==> src/rtl/sample_out_buffer.sv <==
// rtl/sample_out_buffer.sv - output sample FIFO between filter and I2S/DAC framing
// Primes to half full before playing, mutes while priming, repeats last sample on underrun.
module sample_out_buffer #(
   parameter int DEPTH = 4,
   parameter int WIDTH = 16
) (
   input  logic                       clk,
   input  logic                       rst_n,
   input  logic                       enable,
   input  logic [WIDTH-1:0]           in_sample,
   input  logic                       in_valid,
   input  logic                       frame_req,
   input  logic [1:0]                 gain_shift,
   output logic [WIDTH-1:0]           out_sample,
   output logic                       out_valid,
   output logic [$clog2(DEPTH):0]     level,
   output logic [7:0]                 underrun_cnt,
   output logic [7:0]                 overflow_cnt,
   output logic                       running
);

   localparam int AW = $clog2(DEPTH);
   localparam int LW = AW + 1;

   typedef enum logic [1:0] {IDLE, PRIME, RUN} state_t;

   state_t            state;
   logic [WIDTH-1:0]  mem [DEPTH];
   logic [AW-1:0]     rd_ptr;
   logic [AW-1:0]     wr_ptr;
   logic [LW-1:0]     level_r;
   logic [LW-1:0]     level_next;

   logic              active;
   logic              pop_req;
   logic              do_pop;
   logic              underrun;
   logic              full;
   logic              push_try;
   logic              do_push;
   logic              drop;

   logic [WIDTH-1:0]  head;
   logic [WIDTH+2:0]  head_ext;
   logic [WIDTH+2:0]  shifted;
   logic [WIDTH-1:0]  gained;

   always_comb begin
      active     = enable && (state != IDLE);
      pop_req    = active && frame_req;
      do_pop     = pop_req && (state == RUN) && (level_r != '0);
      underrun   = pop_req && (state == RUN) && (level_r == '0);
      full       = (level_r == LW'(DEPTH));
      push_try   = active && in_valid;
      // a full FIFO still takes the push when the same cycle pops
      do_push    = push_try && (!full || do_pop);
      drop       = push_try && full && !do_pop;
      level_next = level_r + LW'(do_push) - LW'(do_pop);
   end

   // Gain in WIDTH+3 bits; any disagreement in the top four bits means it left range
   always_comb begin
      head     = mem[rd_ptr];
      head_ext = {{3{head[WIDTH-1]}}, head};
      shifted  = head_ext << gain_shift;
      gained   = shifted[WIDTH-1:0];
      if (shifted[WIDTH+2:WIDTH-1] != '0 && shifted[WIDTH+2:WIDTH-1] != '1)
         gained = shifted[WIDTH+2] ? {1'b1, {(WIDTH-1){1'b0}}} : {1'b0, {(WIDTH-1){1'b1}}};
   end

   always_ff @(posedge clk) begin
      if (do_push)
         mem[wr_ptr] <= in_sample;
   end

   always_ff @(posedge clk or negedge rst_n) begin
      if (!rst_n) begin
         state        <= IDLE;
         rd_ptr       <= '0;
         wr_ptr       <= '0;
         level_r      <= '0;
         out_sample   <= '0;
         out_valid    <= 1'b0;
         underrun_cnt <= '0;
         overflow_cnt <= '0;
      end else if (!enable) begin
         state     <= IDLE;
         rd_ptr    <= '0;
         wr_ptr    <= '0;
         level_r   <= '0;
         out_valid <= 1'b0;
      end else begin
         case (state)
            IDLE: begin
               state     <= PRIME;
               out_valid <= 1'b0;
            end
            PRIME, RUN: begin
               out_valid <= pop_req;
               if (pop_req && state == PRIME)
                  out_sample <= '0;
               else if (do_pop)
                  out_sample <= gained;
               if (do_pop)
                  rd_ptr <= rd_ptr + AW'(1);
               if (do_push)
                  wr_ptr <= wr_ptr + AW'(1);
               level_r <= level_next;
               if (underrun && underrun_cnt != 8'hFF)
                  underrun_cnt <= underrun_cnt + 8'd1;
               if (drop && overflow_cnt != 8'hFF)
                  overflow_cnt <= overflow_cnt + 8'd1;
               if (underrun)
                  state <= PRIME;
               else if (state == PRIME && level_next >= LW'(DEPTH / 2))
                  state <= RUN;
            end
            default: state <= IDLE;
         endcase
      end
   end

   assign level   = level_r;
   assign running = (state == RUN);

endmodule

==> config.mk <==
export PLATFORM = ihp-sg13g2
export DESIGN_NAME = sample_out_buffer
export DESIGN_NICKNAME = d
export VERILOG_FILES = /design/src/rtl/sample_out_buffer.sv
export SDC_FILE = /design/constraint.sdc
export NUM_CORES = 1
export LEC_CHECK = 0
export ABC_CLOCK_PERIOD_IN_PS = 3000
export BUFFER_PORTS_ARGS = -buffer_cell sg13g2_buf_2
export CORE_UTILIZATION = 40
export CTS_CLUSTER_SIZE = 5
export DETAILED_ROUTE_END_ITERATION = 12
export PLACE_DENSITY_LB_ADDON = 0.08
export SLEW_MARGIN = 20
export SYNTH_ARGS = -nofsm -noshare
export SYNTH_HDL_FRONTEND = slang
export SYNTH_SLANG_ARGS = --single-unit
==> constraint.sdc <==
create_clock -name clk -period 3 [get_ports clk]
set_clock_uncertainty 0.2 [all_clocks]
set_input_delay 0.3 -clock clk [delete_from_list [all_inputs] [get_ports clk]]
set_output_delay 0.3 -clock clk [all_outputs]
set_load 0.01 [all_outputs]
==> impl_metrics.toml <==
[timing]
tightest_slew_ns = 0.363
fin_tns_setup_ns = 0
finalSetupViolations = 0
slew_headroom = 0.855
fin_ws_ns = 0.916
finalMaxSlewViolations = 0
fin_crit_ns = 2.08
rsz0062_at_grt = "false"
min_period_over_period = 0.695
fmax_mhz = 480
hold_violations = 0
fanout_violations = 1

[critical_path]
crit_path_top_delay_cell = "dlygate4sd3_1"
cp-start-kind = "input pin"
cp_common_cell = "buf_2"
endpoint_kind = "flip-flop"
critPathArrivalTime_ns = 2.07
path_cells = "dlygate4sd3_1, buf_2, and2_1, nand2_2, a21oi_2, nor2b_2, nand2_1, buf_2, buf_1, mux2_1"
crit_path_max_incr_delay_ns = 0.35
cp_max_fo = 8
crit_required_ns = 2.99
worstSetupPathType = "in2reg"

[hold_path]
hold_path.class = "in2reg"

[cts]
cts_tree = "done"
clockBufferDepth = 2
cts_resized = 0
path_clk_slew_ns = 0.03
postCtsHoldBufs = 5
post-cts-setup-buffers = 0
htree_levels = 4
root_buffer = "buf_8"
numCtsBuffers = 17
clock_sinks = 106
clock_latency_ns = 0.31

[placement]
place_ws_ns = 0.964
portBuffers = 59
gp_congestion = 0.462
dp_hpwl_um = 12400
place_inst = 558
placedInstanceArea_um2 = 10500

[route]
post_drt_wl_per_cell_um = 27.0
drt_iter0_drc = 175
ant_nets = 0
dr_total_vias = 3456
dr.pass1.iters = 4
drc = 0
routed_wl_um = 16000
viasPerCell = 5.85

[finish]
nFillCells = 1318
drive_above_1_share = 0.157
area_growth_pct = 18.3
final_area_um2 = 11400
n_antenna_cell = 0
fin_cells = 591
finalNetCount = 610

[global_routing]
grt_pass1_vias = 3869
grt_max_degree = 17
antenna_found_initial = 0
grt_pass1_wl_um = 25200
grt-ovfl-total = 0
grtUsageTotal = 0.0613

[synthesis]
synth-seq-cells = 106
post-synth-top-count-cell = "dfrbpq_1"
netlist_area_um2 = 9670
yosysTopAreaCell = "dfrbpq_1"
yosys-top-cells-area = "dfrbpq_1 54%, mux2_1 15%, mux4_1 7.1%"
yosysWarnings = 1
synth_commonest_cells = "106 x dfrbpq_1, 79 x mux2_1, 25 x nor2_1"
synth_flop_cell = "dfrbpq_1"
yosysUniqueCellTypes = 39
syn_inst = 430
syn_avg_cell_area_um2 = 22.5
synth-seq-area-share = 0.537
synth_top_area_frac = 0.537

[floorplanning]
die-area_um2 = 36300
dieHeight_um = 191
ios = 60
row_count = 40
die_w_um = 191
taps = 0
initial_utilization = 0.413
core_area_um2 = 23400

[power_and_ir_drop]
p_clk_frac = 0.338
powerDensity_nw_per_um2 = 314
p_sw_mw = 0.574
power_frac_comb = 0.081
cellInternalPower_mw = 3.02
leakage_nw = 823
switching_share = 0.160
pwr-share-seq = 0.581
ir_drop_mv = 4.37

[status]
violations = "fanout limit"
outcome = "complete, but fails checks"

[flow_run]
drv_cap = 0
power groups by stage:
stage | combinational (mW) | clock [mW] | sequential [mW]
after floorplan | 0.223 | 0 | 2.09
after global placement | 0.282 | 0 | 2.10
after detailed placement | 0.284 | 0 | 2.11
after CTS | 0.290 | 1.24 | 2.09
after global routing | 0.324 | 1.29 | 2.10
final | 0.291 | 1.21 | 2.09
sequential cells by signal (all words and copies together) (netlist names):
register      count
out_sample       16
out_valid         1
state             2
level             3
mem              64
rd_ptr            2
underrun_cnt      8
wr_ptr            2
overflow_cnt      8
placed cells by master (no fill, tap or decap), types with 6 or more instances in the layout:
cell type	count
tiehi	64
mux4_1	18
mux2_1	79
a22oi_1	6
nand2b_1	6
buf_1	30
inv_1	17
a21oi_1	19
o21ai_1	19
nand2_1	21
nand3_1	13
a21o_1	12
dfrbpq_1	106
buf_16	16
xnor2_1	12
nor2_1	25
and2_1	10
dlygate4sd3_1	10
xor2_1	7
buf_2	61
or2_1	7
through the flow:
| stage | utilization | power (mW) | hold WS, ns |
|---|---|---|---|
| after CTS | 0.485 | 3.62 | 0.00259 |
| after global placement | 0.448 | 2.39 | 0.0790 |
| after detailed placement | 0.448 | 2.39 | 0.0865 |
| after floorplan | - | 2.31 | 0.0877 |
| after global routing | 0.488 | 3.71 | 0.00110 |
| final | 0.488 | 3.59 | 0.0195 |
worst paths after layout:
check                                              endpoint                       start  slack (ns)  depth (start not counted)
worst max register to register    out_sample[5]$_DFFE_PN0P_       rd_ptr[0]$_DFFE_PN0P_        1.00                          8
worst min-delay path                    mem[1][3]$_DFFE_PP_                in_sample[3]        0.02                          2
worst min register to register   out_sample[13]$_DFFE_PN0P_  out_sample[13]$_DFFE_PN0P_        0.09                          2
worst max-delay path                    mem[2][9]$_DFFE_PP_                      enable        0.92                         10
min in group asynchronous       overflow_cnt[5]$_DFFE_PN0P_                       rst_n        0.35                          2
max in group asynchronous       underrun_cnt[1]$_DFFE_PN0P_                       rst_n        1.57                          5
final cells by class:
type / count / area, um^2 / area share
clock buffer: 17 / 749 / 0.0655
clock inverter: 6 / 32.7 / 0.00285
inverter: 12 / 70.8 / 0.00618
multi-input combinational: 285 / 4000 / 0.350
sequential: 106 / 5190 / 0.454
tie: 64 / 464 / 0.0406
timing repair buffer: 101 / 934 / 0.0816
logic make-up (layout without fill, tap and decap cells):
kind of cell           count (synthesis)  in the layout  synth area share
AO/OA/AOI/OAI                         61             61            0.0656
XOR/XNOR                              19             19            0.0285
buffers and inverters                 38            136            0.0486
flip-flops                           106            106             0.537
multiplexers                          97             97             0.219
other                                  1             64          0.000750
AND/OR/NAND/NOR                      108            108             0.101
critical path, delay by kind of cell:
kind / cells / cell delay, ns
simple gates: 4 / 0.68
buf+inv: 4 / 0.81
mux: 1 / 0.16
compound gates: 1 / 0.12
layer usage:
metal	routed length [um]	GRT usage
Metal2	8420	0.145
Metal3	7440	0.104
Metal4	91	0
Metal5	0	0
Power figures use the tool's default switching activity.
